$ cat src/rtl/fadd_pkg.sv
// rtl/fadd_pkg.sv - shared types, widths and helpers for the fadd_sched slice
package fadd_pkg;

    localparam int FP16_W = 16;

    typedef enum logic [1:0] {
        IDLE = 2'd0,
        EXEC = 2'd1,
        RESP = 2'd2
    } state_t;

    // Index width for n requesters, never narrower than one bit
    function automatic int id_width(input int n);
        for (int w = 1; w < 32; w++) begin
            if ((1 << w) >= n) return w;
        end
        return 32;
    endfunction

endpackage

$ cat src/rtl/fadd_sched_if.sv
// rtl/fadd_sched_if.sv - requester and response bundle between clients and fadd_sched
interface fadd_sched_if #(
    parameter int NREQ = 4,
    parameter int IDW  = 2
);
    logic [NREQ-1:0]    req_valid;
    logic [NREQ-1:0]    req_ready;
    logic [NREQ*16-1:0] req_a;
    logic [NREQ*16-1:0] req_b;
    logic               rsp_valid;
    logic               rsp_ready;
    logic [15:0]        rsp_data;
    logic [IDW-1:0]     rsp_id;

    modport master (
        output req_valid, req_a, req_b, rsp_ready,
        input  req_ready, rsp_valid, rsp_data, rsp_id
    );

    modport slave (
        input  req_valid, req_a, req_b, rsp_ready,
        output req_ready, rsp_valid, rsp_data, rsp_id
    );
endinterface

$ cat src/rtl/f_adder.sv
// rtl/f_adder.sv - combinational FP16 adder, truncating, no special-value handling
module f_adder (
    input  logic [15:0] a,
    input  logic [15:0] b,
    output logic [15:0] y
);
    logic [15:0] x, z;
    logic [4:0]  ex, ez, d;
    logic [5:0]  e;
    logic [14:0] mx, mz, s;

    // Align the smaller magnitude to the larger, add or subtract, renormalise
    always_comb begin
        if (a[14:0] >= b[14:0]) begin
            x = a;
            z = b;
        end else begin
            x = b;
            z = a;
        end
        ex = (x[14:10] == 5'd0) ? 5'd1 : x[14:10];
        ez = (z[14:10] == 5'd0) ? 5'd1 : z[14:10];
        mx = {1'b0, x[14:10] != 5'd0, x[9:0], 3'b000};
        mz = {1'b0, z[14:10] != 5'd0, z[9:0], 3'b000};
        d  = ex - ez;
        mz = (d > 5'd14) ? 15'd0 : (mz >> d);
        e  = {1'b0, ex};
        if (x[15] == z[15]) s = mx + mz;
        else                s = mx - mz;
        if (s[14]) begin
            s = s >> 1;
            e = e + 6'd1;
        end
        for (int i = 0; i < 13; i++) begin
            if (!s[13] && (e > 6'd1) && (s != 15'd0)) begin
                s = s << 1;
                e = e - 6'd1;
            end
        end
        if (s == 15'd0)       y = 16'h0000;
        else if (e >= 6'd31)  y = {x[15], 5'h1F, 10'h000};
        else if (!s[13])      y = {x[15], 5'd0, s[12:3]};
        else                  y = {x[15], e[4:0], s[12:3]};
    end
endmodule

$ cat src/rtl/fadd_sched_rr_arbiter.sv
// rtl/fadd_sched_rr_arbiter.sv - combinational round-robin grant starting at ptr
module rr_arbiter #(
    parameter int NREQ = 4,
    parameter int IDW  = 2
) (
    input  logic [NREQ-1:0] valid,
    input  logic [IDW-1:0]  ptr,
    input  logic            en,
    output logic [NREQ-1:0] grant,
    output logic [IDW-1:0]  idx
);
    logic           found;
    logic [IDW-1:0] j;

    // First valid index scanning ptr, ptr+1, ... modulo NREQ
    always_comb begin
        grant = '0;
        idx   = '0;
        found = 1'b0;
        j     = '0;
        for (int k = 0; k < NREQ; k++) begin
            j = IDW'((int'(ptr) + k) % NREQ);
            if (en && !found && valid[j]) begin
                found    = 1'b1;
                grant[j] = 1'b1;
                idx      = j;
            end
        end
    end
endmodule

$ cat src/rtl/fadd_sched.sv
// rtl/fadd_sched.sv - round-robin scheduler over one shared f_adder; FADD_SCHED_STATS_EN adds op_count
module fadd_sched
    import fadd_pkg::*;
#(
    parameter int NREQ = 4,
    parameter int IDW  = id_width(NREQ)
) (
    input  logic        clk,
    input  logic        rst,
`ifdef FADD_SCHED_STATS_EN
    output logic [15:0] op_count,
`endif
    fadd_sched_if.slave bus
);
    state_t              state;
    logic [IDW-1:0]      ptr, id_q, gidx, rsp_id_q;
    logic [FP16_W-1:0]   opa, opb, sum, rsp_data_q;
    logic                rsp_valid_q;
    logic [NREQ-1:0]     grant;
    logic                arb_en;

    // Grants are only offered while idle and out of reset
    assign arb_en = (state == IDLE) && !rst;

    rr_arbiter #(.NREQ(NREQ), .IDW(IDW)) u_arb (
        .valid (bus.req_valid),
        .ptr   (ptr),
        .en    (arb_en),
        .grant (grant),
        .idx   (gidx)
    );

    f_adder u_add (
        .a (opa),
        .b (opb),
        .y (sum)
    );

    assign bus.req_ready = grant;
    assign bus.rsp_valid = rsp_valid_q;
    assign bus.rsp_data  = rsp_data_q;
    assign bus.rsp_id    = rsp_id_q;

    // Accept -> add -> hold result until the consumer takes it
    always_ff @(posedge clk) begin
        if (rst) begin
            state       <= IDLE;
            ptr         <= '0;
            id_q        <= '0;
            opa         <= '0;
            opb         <= '0;
            rsp_valid_q <= 1'b0;
            rsp_data_q  <= '0;
            rsp_id_q    <= '0;
        end else begin
            case (state)
                IDLE: begin
                    if (|grant) begin
                        opa   <= bus.req_a[FP16_W*gidx +: FP16_W];
                        opb   <= bus.req_b[FP16_W*gidx +: FP16_W];
                        id_q  <= gidx;
                        ptr   <= (gidx == IDW'(NREQ-1)) ? '0 : gidx + 1'b1;
                        state <= EXEC;
                    end
                end
                EXEC: begin
                    rsp_data_q  <= sum;
                    rsp_id_q    <= id_q;
                    rsp_valid_q <= 1'b1;
                    state       <= RESP;
                end
                RESP: begin
                    if (bus.rsp_ready) begin
                        rsp_valid_q <= 1'b0;
                        state       <= IDLE;
                    end
                end
                default: state <= IDLE;
            endcase
        end
    end

`ifdef FADD_SCHED_STATS_EN
    logic [15:0] op_cnt_q;

    // Completed-response counter, wraps naturally at 16 bits
    always_ff @(posedge clk) begin
        if (rst)                                op_cnt_q <= '0;
        else if (rsp_valid_q && bus.rsp_ready)  op_cnt_q <= op_cnt_q + 16'd1;
    end

    assign op_count = op_cnt_q;
`endif
endmodule

$ cat src/flat_wrapper.sv
// flat-port wrapper written by rule: the top's interface ports become plain ports
module fadd_sched_flat import fadd_pkg::*;
#(
    parameter int NREQ = 4,
    parameter int IDW  = id_width(NREQ)
)
  (clk, rst, bus_req_valid, bus_req_a, bus_req_b, bus_rsp_ready, bus_req_ready, bus_rsp_valid, bus_rsp_data, bus_rsp_id);
  fadd_sched_if #(.NREQ(NREQ), .IDW(IDW)) bus_i ();
  input  logic clk;
  input  logic rst;
  input wire logic [$bits(bus_i.req_valid)-1:0] bus_req_valid;
  input wire logic [$bits(bus_i.req_a)-1:0] bus_req_a;
  input wire logic [$bits(bus_i.req_b)-1:0] bus_req_b;
  input wire logic [$bits(bus_i.rsp_ready)-1:0] bus_rsp_ready;
  output wire logic [$bits(bus_i.req_ready)-1:0] bus_req_ready;
  output wire logic [$bits(bus_i.rsp_valid)-1:0] bus_rsp_valid;
  output wire logic [$bits(bus_i.rsp_data)-1:0] bus_rsp_data;
  output wire logic [$bits(bus_i.rsp_id)-1:0] bus_rsp_id;
  assign bus_i.req_valid = bus_req_valid;
  assign bus_i.req_a = bus_req_a;
  assign bus_i.req_b = bus_req_b;
  assign bus_i.rsp_ready = bus_rsp_ready;
  assign bus_req_ready = bus_i.req_ready;
  assign bus_rsp_valid = bus_i.rsp_valid;
  assign bus_rsp_data = bus_i.rsp_data;
  assign bus_rsp_id = bus_i.rsp_id;
  fadd_sched #(.NREQ(NREQ), .IDW(IDW)) u_core (.clk(clk), .rst(rst), .bus(bus_i));
endmodule
$ cat config.mk
export PLATFORM = asap7
export DESIGN_NAME = fadd_sched_flat
export DESIGN_NICKNAME = d
export VERILOG_FILES = /design/src/rtl/fadd_pkg.sv /design/src/rtl/fadd_sched_if.sv /design/src/rtl/f_adder.sv /design/src/rtl/fadd_sched_rr_arbiter.sv /design/src/rtl/fadd_sched.sv /design/src/flat_wrapper.sv
export SDC_FILE = /design/constraint.sdc
export NUM_CORES = 1
export LEC_CHECK = 0
export BUFFER_PORTS_ARGS = -buffer_cell BUFx2_ASAP7_75t_R
export CORE_MARGIN = 1
export CORE_UTILIZATION = 30
export CORNER = TC
export DETAILED_ROUTE_END_ITERATION = 16
export PLACE_DENSITY = 0.52
export SLEW_MARGIN = 0
export SYNTH_ARGS = -nofsm -noshare
export SYNTH_HDL_FRONTEND = slang
export SYNTH_HIERARCHICAL = 1
export SYNTH_MINIMUM_KEEP_SIZE = 0
export SYNTH_SLANG_ARGS = --single-unit
$ cat constraint.sdc
# times in ps, capacitances in fF
create_clock -name clk -period 2480 [get_ports clk]
set_input_delay 124 -clock clk [delete_from_list [all_inputs] [get_ports clk]]
set_output_delay 124 -clock clk [all_outputs]
set_load 1 [all_outputs]
Word level (Yosys, flattened, before mapping)
Cells that the tools add are included.
{"block": "totals", "ff_bits": 57, "in_bits": 135, "output_inout_bits": 23, "word_cells": 214}
{"block": "classes", "addsub": 21, "order_cmp": 24, "eq_ne": 6, "shift": 3, "mux": 70, "n_bitwise": 3, "reduce_logical": 79}
{"cell": "$mux 15", "count": 17}
{"cell": "$reduce_bool 15->1", "count": 13}
{"cell": "$shiftx 64x7->16", "count": 2}
{"cell": "$mux 6", "count": 14}
{"cell": "$gt 6x1->1 const B", "count": 13}
{"cell": "$sub 6x1->6 const B", "count": 13}
{"cell": "$mux 16", "count": 3}
{"cell": "$logic_and 1x1->1", "count": 38}
{"cell": "$logic_not 1->1", "count": 17}
{"cell": "$mux 4", "count": 4}
{"cell": "$add 14x15->15", "count": 1}
{"cell": "$ge 15x15->1", "count": 1}
{"cell": "$logic_not 15->1", "count": 1}
{"cell": "$shr 14x5->15", "count": 1}
{"cell": "$sub 14x15->15", "count": 1}
{"cell": "$mux 14", "count": 1}
{"cell": "$mux 2", "count": 7}
{"cell": "$lt 2x3->1 const B", "count": 4}
{"cell": "$mux 1", "count": 12}
{"cell": "$or 4x4->4", "count": 3}
{"cell": "$logic_not 5->1", "count": 2}
{"cell": "$mux 5", "count": 2}
{"cell": "$reduce_bool 5->1", "count": 2}
{"cell": "$bmux 1 s2", "count": 4}
{"cell": "other kinds (18)", "count": 30}

Depth between registers and ports, before layout
Gate-level depths: netlist of run 1.
{"block": "logic_depth", "depth_word": 65, "mapped_depth": 61, "ltp_nobuf": 45}

By module
Netlist of run 1, hierarchy kept.
{"mod": "f_adder", "n_inst": 1, "cells_each": 1127, "area_per_inst_um2": 121.933, "seq_area_each_um2": 0.000}
{"mod": "fadd_sched", "n_inst": 1, "cells_each": 481, "area_per_inst_um2": 52.021, "seq_area_each_um2": 16.621}
{"mod": "rr_arbiter", "n_inst": 1, "cells_each": 62, "area_per_inst_um2": 5.949, "seq_area_each_um2": 0.000}

Worst setup path before layout of run 1
OpenSTA, ideal clock, no wires.
{"block": "synth_path", "path_kind": "register -> register", "start": "reg u_core.opb[12]", "end": "reg u_core.rsp_data_q[6], in the netlist u_core/bus.rsp_data[6]", "setup_ps": 20.1, "arrival_ps": 1878.9, "required_time_ps": 2459.9, "setup_slack_ps": 581.0, "stages_incl_launch_ff": 58, "cell_sequence": "DFFHQNx1 INVx1 BUFx6f XNOR2x2 AND4x2 AND5x2 OAI21x1 BUFx6f AOI211x1 AND5x2 AO21x2 BUFx6f AOI221x1 NAND2x1 OR2x6 XNOR2x2 AO32x1 AO32x1 (+22 left out) OR5x1 XOR2x2 OR5x1 AO21x1 AND2x2 OA211x2 XNOR2x1 OA211x2 BUFx6f NOR2x2 AOI211x1 AO21x2 AOI221x1 OA21x2 OA31x2 BUFx6f AND3x2 OA211x2"}
{"block": "synth_via", "elab_chain_cells": 65, "word_cells_on_any_way": 129, "classes_between": "add/sub (17); order compare (16); eq/ne (1); shift (1); mux (37); reduce/logical (57)"}
{"element": "start: declaration", "line_no": "fadd_sched.sv:17", "text": "logic [FP16_W-1:0] opa, opb, sum, rsp_data_q;"}
{"element": "start signal: assignment", "line_no": "fadd_sched.sv:60", "text": "opb <= bus.req_b[FP16_W*gidx +: FP16_W];"}
{"element": "$ge 15x15->1", "line_no": "f_adder.sv:14", "text": "if (a[14:0] >= b[14:0]) begin"}
{"element": "$mux 16", "line_no": "f_adder.sv:14"}
{"element": "$logic_not 5->1, on equally long branches", "line_no": "f_adder.sv:21, f_adder.sv:22"}
{"element": "$mux 5, on equally long branches", "line_no": "f_adder.sv:21, f_adder.sv:22"}
{"element": "$sub 5x5->5", "line_no": "f_adder.sv:25", "text": "d = ex - ez;"}
{"element": "$shr 14x5->15 / $gt 5x4->1 (equally long branches)", "line_no": "f_adder.sv:26", "text": "mz = (d > 5'd14) ? 15'd0 : (mz >> d);"}
{"element": "$mux 15", "line_no": "f_adder.sv:26"}
{"element": "$sub 14x15->15 / $add 14x15->15 (equally long branches)", "line_no": "f_adder.sv:29, f_adder.sv:28"}
{"element": "(+49 left out)"}
{"element": "$mux 6 / $mux 15 (equally long branches)", "line_no": "f_adder.sv:35", "text": "if (!s[13] && (e > 6'd1) && (s != 15'd0)) begin"}
{"element": "$gt 6x1->1 / $logic_not 1->1 (equally long branches)", "line_no": "f_adder.sv:35"}
{"element": "$logic_and 1x1->1 (2 in series)", "line_no": "f_adder.sv:35"}
{"element": "$mux 6 / $mux 15 (equally long branches)", "line_no": "f_adder.sv:35"}
{"element": "$ge 6x5->1 / $mux 15 (equally long branches)", "line_no": "f_adder.sv:41, f_adder.sv:42"}
{"element": "$mux 15", "line_no": "f_adder.sv:41", "text": "else if (e >= 6'd31) y = {x[15], 5'h1F, 10'h000};"}
{"element": "$mux 16 *", "line_no": "f_adder.sv:40", "text": "if (s == 15'd0) y = 16'h0000;"}
{"element": "via u_core.sum[6]", "line_no": "fadd_sched.sv:17"}
{"element": "end signal: assignment", "line_no": "fadd_sched.sv:67", "text": "rsp_data_q <= sum;"}
{"element": "end: declaration", "line_no": "fadd_sched.sv:17"}
Mark *: on every way through the listed nets, which the timed path passes. The rest lies on a longest branch.
A chain may end at the register's enable or synchronous reset.

Worst setup path after layout of run 1
{"block": "layout_path", "start": "reg u_core.opb[11]", "end": "reg u_core.rsp_data_q[6], in the netlist u_core/bus.rsp_data[6]"}
The elaborated chain is that of the path after synthesis.

==> results.cfg, run 1 <==
[grt]
grt_max_degree = 69
grt_pass1_vias = 14280
grt_first_pass_wirelength_mm = 7.321
grt.overflow.total = 0
grt_usage = 0.07867

[sta]
timing.slew.headroom = 0.3180
finalSetupTns_ps = 0
max_freq_mhz = 430.0
worst_slew_pin_slew_ps = 218.2
period_share = 0.9378
fin_ws_ps = 154.2
rsz0062_at_grt = false
fin_skew_ps = 3.655
finalMaxSlewViolations = 0
setup_viol = 0
fin_crit_ps = 2326
whs_ps = 60.06
hold_violations = 0

[route]
drtPass1Iterations = 6
drt-vias-per-instance = 8.259
vias = 15880
drc = 0
wirelength_mm = 4.701
wl_per_cell_um = 2.445
ant_nets = 0
detail_route.iter0.violations = 385

[synth]
synth-seq-cells = 57
synth-async-reset-ratio = 0
postSynthAreaPerCell_um2 = 0.1077
syn-num-nets = 1805
yosys.area.top_type_share = 0.09239
synth_ff_type = DFFHQNx1
ys_warn_count = 35
yosysSeqAreaShare = 0.09239
yosysUniqueCellTypes = 49
synth_area_leaders = DFFHQNx1 (9.2%), OA211x2 (9.1%), AO21x1 (7.4%), NAND2x1 (6.7%), AND2x2 (5.5%)
yosysTopAreaCell = DFFHQNx1
syn_area_um2 = 179.9
syn_inst = 1670

[cts]
cts_setup_buffers = 0
root_buffer = BUFx8
path_clk_slew_ps = 14
cts_hold_buffers = 0
clkSinkCount = 57
numCtsBuffers = 9
cts_tree = done
clk_path_buf_depth = 2
clock_latency_ps = 55
cts_htree_levels = 3
ctsResizeCount = 0

[floorplanning]
die-height_um = 26.49
coreArea_um2 = 594.4
io_pins = 158
dieArea_um2 = 701.6
core.rowCount = 90
dieWidth_um = 26.49
start_util = 0.3026

[placed_design]
pre_cts_ws_ps = 165.5
gp_congestion = 0.5970
hpwl_mm = 3.806
port_buffers = 157
placedCellCount = 1907

[setup_path]
crit_end = u_core/bus.rsp_data[6]
slowest_stage = AND3x1
rr_endpoint = u_core/bus.rsp_data[6]
start_kind = flip-flop
rr_worst_depth = 46
path_max_fanout = 30
reg2reg_slack_ps = 154
cp.arrival_ps = 2368
crit_start = u_core/opb[11]
cp-end-kind = flip-flop
slowest_delay_ps = 93
r2r-start = u_core/opb[11]
path_common_cell = OA211x2
crit_type = flip-flop to flip-flop
cp.required_ps = 2522

[cells_and_area]
antenna_cells = 0
layout-drive-gt1-share = 0.4073
layout_common_cells = INVx1 (184), BUFx2 (159), AO21x1 (151)
seqCellArea_um2 = 16.62
final_common_cell = INVx1
area.growth.synth_to_final_pct = 5.778
fill_cells = 2897
multi_input_area_um2 = 145.9
finalNonFillerCells = 1923
nets = 1873

[job]
max-cap-violations = 0

[min_path]
hp-class = flip-flop to flip-flop

[outcome]
status = complete, no violations
-- cells by family after synthesis --
family	Yosys count	share of synthesized area
AOI/OAI and AO/OA	634	0.4247
xor gates and xnor gates	74	0.06605
adders and majority gates	8	0.005835
buffers and inverters	292	0.09660
DFF	57	0.09239
and+or+nand+nor	605	0.3145
-- stage by stage --
stage          instance area, um^2    util
2_1_floorplan                179.9       -
3_3_place_gp                 188.0  0.3162
3_5_place_dp                 188.0  0.3162
4_1_cts                      190.3  0.3201
5_1_grt                      190.3  0.3201
6_report                     190.3  0.3201
-- state kept, by name, indices dropped and copies added, names as in the netlist --
name,count
u_core/bus.rsp_data,16
u_core/id_q,2
u_core/opa,16
u_core/state,2
u_core/opb,16
u_core/bus.rsp_valid,1
u_core/ptr,2
u_core/bus.rsp_id,2
-- cells in the mapped netlist (all sizes together), types with 15 or more instances --
master / count
DFFHQN: 57
BUF: 107
AND3: 61
AND2: 117
AOI21: 42
AND4: 45
OA211: 141
OR2: 47
AO221: 21
AO211: 19
NOR2: 59
OAI21: 54
AO21: 155
OR3: 65
NAND2: 137
AO32: 33
OA21: 77
INV: 185
AOI211: 15
XNOR2: 60
OR4: 38
-- routing by layer --
layer / GRT usage / vias to the layer above / wire length (um) / share of wire
M7: 0 / - / 0 / 0
M5: 0.01303 / 0 / 111 / 0.024
M6: 0 / 0 / 0 / 0
M4: 0.01775 / 113 / 323 / 0.069
M1: - / 6254 / - / -
M2: 0.1845 / 8676 / 1910 / 0.41
M3: 0.1636 / 839 / 2355 / 0.50
-- worst max-delay path: cells and delay by family, from the launching register on --
| kind | cells | cell delay [ps] |
|---|---|---|
| XOR/XNOR | 4 | 195 |
| flip-flops | 1 | 55 |
| AO/OA/AOI/OAI | 24 | 1185 |
| buffers and inverters | 2 | 84 |
| AND/OR/NAND/NOR | 16 | 764 |
-- worst min path at each step --
stage                     depth (start not counted)                 start  slack (ps)                    to
after global routing                              1  u_core/bus.rsp_valid          62  u_core/bus.rsp_valid
after global placement                            1         u_core/ptr[0]          59         u_core/ptr[0]
after floorplan                                   1         u_core/ptr[0]          56         u_core/ptr[0]
final                                             1         u_core/ptr[0]          60         u_core/ptr[0]
after CTS                                         1         u_core/ptr[0]          60         u_core/ptr[0]
after detailed placement                          1         u_core/ptr[0]          60         u_core/ptr[0]
-- cell type report --
type | instances | share of cell area
multi-input cells | 1321 | 0.7668
clock buffers | 15 | 0.01195
well taps | 180 | 0.02758
clock inverters | 1 | 0.0003831
inverters | 185 | 0.04260
flip-flops and latches | 57 | 0.08734
repair buffers | 164 | 0.06336
Power of run 1 is not shown: default switching activity piles up to over one toggle a cycle in this logic, so the estimate is an artifact.
==> inputs of run 2 (changes only) <==
Settings changed: CORE_ASPECT_RATIO set to 0.8, CTS_CLUSTER_SIZE set to 30, PLACE_DENSITY 0.52 to 0.54.
Clock period 2480 ps to 1869 ps, I/O delays scaled along.
==> results.cfg, run 2 (synthesis results as in run 1) <==
[sta]
hold_violations = 0
fin_crit_ps = 1828
max_freq_mhz = 547.0
worst_slew_pin_slew_ps = 233.4
timing.slew.headroom = 0.2705
period_share = 0.9781
setup_viol = 0
rsz0062_at_grt = false
fin_skew_ps = 2.946
finalMaxSlewViolations = 0

[route]
drt-vias-per-instance = 8.144
wirelength_mm = 4.876
wl_per_cell_um = 2.368
drtPass1Iterations = 6
vias = 16770
ant_nets = 0
detail_route.iter0.violations = 548
drc = 0

[grt]
grt_first_pass_wirelength_mm = 7.523
grt_usage = 0.08163
grt_max_degree = 89
grt.overflow.total = 0
grt_pass1_vias = 14590

[floorplanning]
coreArea_um2 = 590.2
die-height_um = 23.90
io_pins = 158
dieWidth_um = 29.38
start_util = 0.3048
core.rowCount = 80
dieArea_um2 = 702.2

[cts]
clkSinkCount = 57
clock_latency_ps = 57
cts_hold_buffers = 0
cts_tree = done
cts_htree_levels = 3
numCtsBuffers = 9
root_buffer = BUFx8
path_clk_slew_ps = 15
clk_path_buf_depth = 2

[placed_design]
gp_congestion = 0.6036
hpwl_mm = 3.943
port_buffers = 157

[setup_path]
cp-end-kind = flip-flop
slowest_delay_ps = 60
path_max_fanout = 27
slowest_stage = OR5x1
path_common_cell = OA211x2
critPathBufInv = 9
cp.arrival_ps = 1873
crit_type = flip-flop to flip-flop
cp_top_family = compound AO/OA/AOI/OAI gates
start_kind = flip-flop
cp.required_ps = 1913

[cells_and_area]
layout_common_cells = INVx1 (184), BUFx2 (158), AO21x1 (145)
area.growth.synth_to_final_pct = 13.21
nets = 1988
layout-drive-gt1-share = 0.4526
antenna_cells = 0
seqCellArea_um2 = 16.62
multi_input_area_um2 = 147.4
fin_util = 0.3451
fill_cells = 2889
final_common_cell = INVx1

[job]
max-cap-violations = 0

[min_path]
hp-class = flip-flop to flip-flop

[outcome]
status = complete, no violations
[run 2: metal layers]
metal / routed length, um / share of wire / track usage / vias to the layer above
M3: 2167 / 0.44 / 0.1505 / 1124
M4: 557 / 0.11 / 0.03001 / 102
M5: 100 / 0.021 / 0.01358 / 0
M7: 0 / 0 / 0 / -
M6: 0 / 0 / 0 / 0
M1: - / - / - / 6490
M2: 2050 / 0.42 / 0.2039 / 9052
[run 2: metrics by stage]
step	hold slack (ps)	TNS [ps]	instance area [um^2]	instances	worst slack (ps)
finish	58.91	0	203.7	2059	40.93
global route	60.83	0	203.7	2059	2.734
CTS	59.32	0	199.6	2021	7.065
detailed placement	58.80	-551.4	195.1	1994	-42.76
global placement	58.56	-284.0	195.1	1994	-25.74
floorplan	56.38	-62.52	180.6	1670	-12.10
[run 2: worst paths after layout]
| path | slack (ps) | start | end | cells after the start |
|---|---|---|---|---|
| worst min register to register | 59 | u_core/ptr[0] | u_core/ptr[0] | 1 |
| worst min-delay path | 59 | u_core/ptr[0] | u_core/ptr[0] | 1 |
| worst max-delay path | 41 | u_core/opb[5] | u_core/bus.rsp_data[6] | 51 |
| worst max register to register | 41 | u_core/opb[5] | u_core/bus.rsp_data[6] | 51 |
[run 2: area by class of cell]
type,count,share of cell area
clock buffers,15,0.01496
flip-flops and latches,57,0.08161
inverters,185,0.03980
repair buffers,275,0.1109
clock inverters,1,0.0003579
well taps,201,0.02878
multi-input cells,1325,0.7236
[run 2: timing repair]
item / 4_1_cts / 5_1_grt
resized for setup: 2 / 18
endpoints found under the setup margin: 15 / 15
gates cloned: 3 / 1
pin swaps: 4 / 32
setup buffers: 8 / 37
Power of run 2 is left out for the same reason.
==> inputs of run 3 (changes only) <==
Settings changed: PLACE_DENSITY 0.54 to 0.51.
==> results.cfg, run 3 (synthesis results as in run 1) <==
[floorplanning]
core.rowCount = 80
start_util = 0.3048
die-height_um = 23.90
io_pins = 158
dieArea_um2 = 702.2
coreArea_um2 = 590.2
dieWidth_um = 29.38

[setup_path]
crit_type = flip-flop to flip-flop
path_common_cell = OA211x2
cp.arrival_ps = 1874
crit_start = u_core/opb[5]
slowest_delay_ps = 56
slowest_stage = DFFHQNx1
path_max_fanout = 27
cp_top_family = simple AND/OR/NAND/NOR gates
start_kind = flip-flop
r2r-start = u_core/opb[5]
cp-end-kind = flip-flop
cp.required_ps = 1911
critPathBufInv = 7

[cts]
path_clk_slew_ps = 15
root_buffer = BUFx8
clkSinkCount = 57
clk_path_buf_depth = 2
cts_htree_levels = 3
numCtsBuffers = 9
cts_tree = done
clock_latency_ps = 55

[route]
wl_per_cell_um = 2.432
detail_route.iter0.violations = 496
wirelength_mm = 4.996
ant_nets = 0
drt-vias-per-instance = 8.104
vias = 16650
route.m4.wl_um = 458
m2Wirelength_mm = 2.178
drtPass1Iterations = 6
drc = 0
m3_length_mm = 2.265

[sta]
fin_ws_ps = 37.04
whs_ps = 58.41
fin_crit_ps = 1832
fin_skew_ps = 2.994
max_freq_mhz = 545.9
setup_viol = 0
timing.slew.headroom = 0.3102
worst_slew_pin_slew_ps = 220.7
hold_violations = 0
finalMaxSlewViolations = 0
period_share = 0.9802

[placed_design]
place_area_um2 = 195.5
hpwl_mm = 4.047
gp_congestion = 0.6128
port_buffers = 157
pre_cts_ws_ps = -43.20

[cells_and_area]
nets = 1983
area.growth.synth_to_final_pct = 12.62
fin_util = 0.3433
antenna_cells = 0
layout_common_cells = INVx1 (183), BUFx2 (158), AO21x1 (147)
fill_cells = 2954
stdcell_area_um2 = 202.6
multi_input_area_um2 = 147.7
layout-drive-gt1-share = 0.4533
seqCellArea_um2 = 16.62
final_common_cell = INVx1

[grt]
grt.overflow.total = 0
grt_usage = 0.08280
grt_pass1_vias = 14630
grt_max_degree = 70
grt_first_pass_wirelength_mm = 7.643

[min_path]
hp-class = flip-flop to flip-flop
hold_path_startpoint = u_core/ptr[0]

[job]
max-cap-violations = 0

[outcome]
status = complete, no violations
[run 3: through the flow]
stage | TNS [ps] | instances
floorplan | -62.52 | 1670
global placement | -268.8 | 1998
detailed placement | -558.5 | 1998
CTS | 0 | 2020
global route | -2.709 | 2054
finish | 0 | 2054
[run 3: final cells by class]
| cell class | count | share of cell area |
|---|---|---|
| Inverter | 185 | 0.04008 |
| Multi-Input combinational cell | 1325 | 0.7291 |
| Tap cell | 201 | 0.02893 |
| Timing Repair Buffer | 270 | 0.1074 |
| Clock inverter | 3 | 0.001079 |
| Sequential cell | 57 | 0.08204 |
| Clock buffer | 13 | 0.01137 |
[run 3: what timing repair did]
action                     4_1_cts  5_1_grt
resized for setup                5       17
cloned                           1        4
pin swaps                        7       23
setup buffers                    5       30
hold buffers                     0        0
setup endpoints to repair       15       15
[run 3: path summary, 6_finish.rpt]
check	to	slack [ps]	depth (start not counted)
max	u_core/bus.rsp_data[7]	37	50
max reg2reg	u_core/bus.rsp_data[7]	37	50
min reg2reg	u_core/ptr[0]	58	1
min	u_core/ptr[0]	58	1
[run 3: layer usage]
layer,GRT usage,vias to the layer above,part of all wire
M1,-,6478,-
M2,0.2110,9102,0.44
M3,0.1561,959,0.45
M4,0.02284,107,0.092
M5,0.01242,0,0.019
M6,0,0,0
M7,0,-,0
Power of run 3 is left out for the same reason.
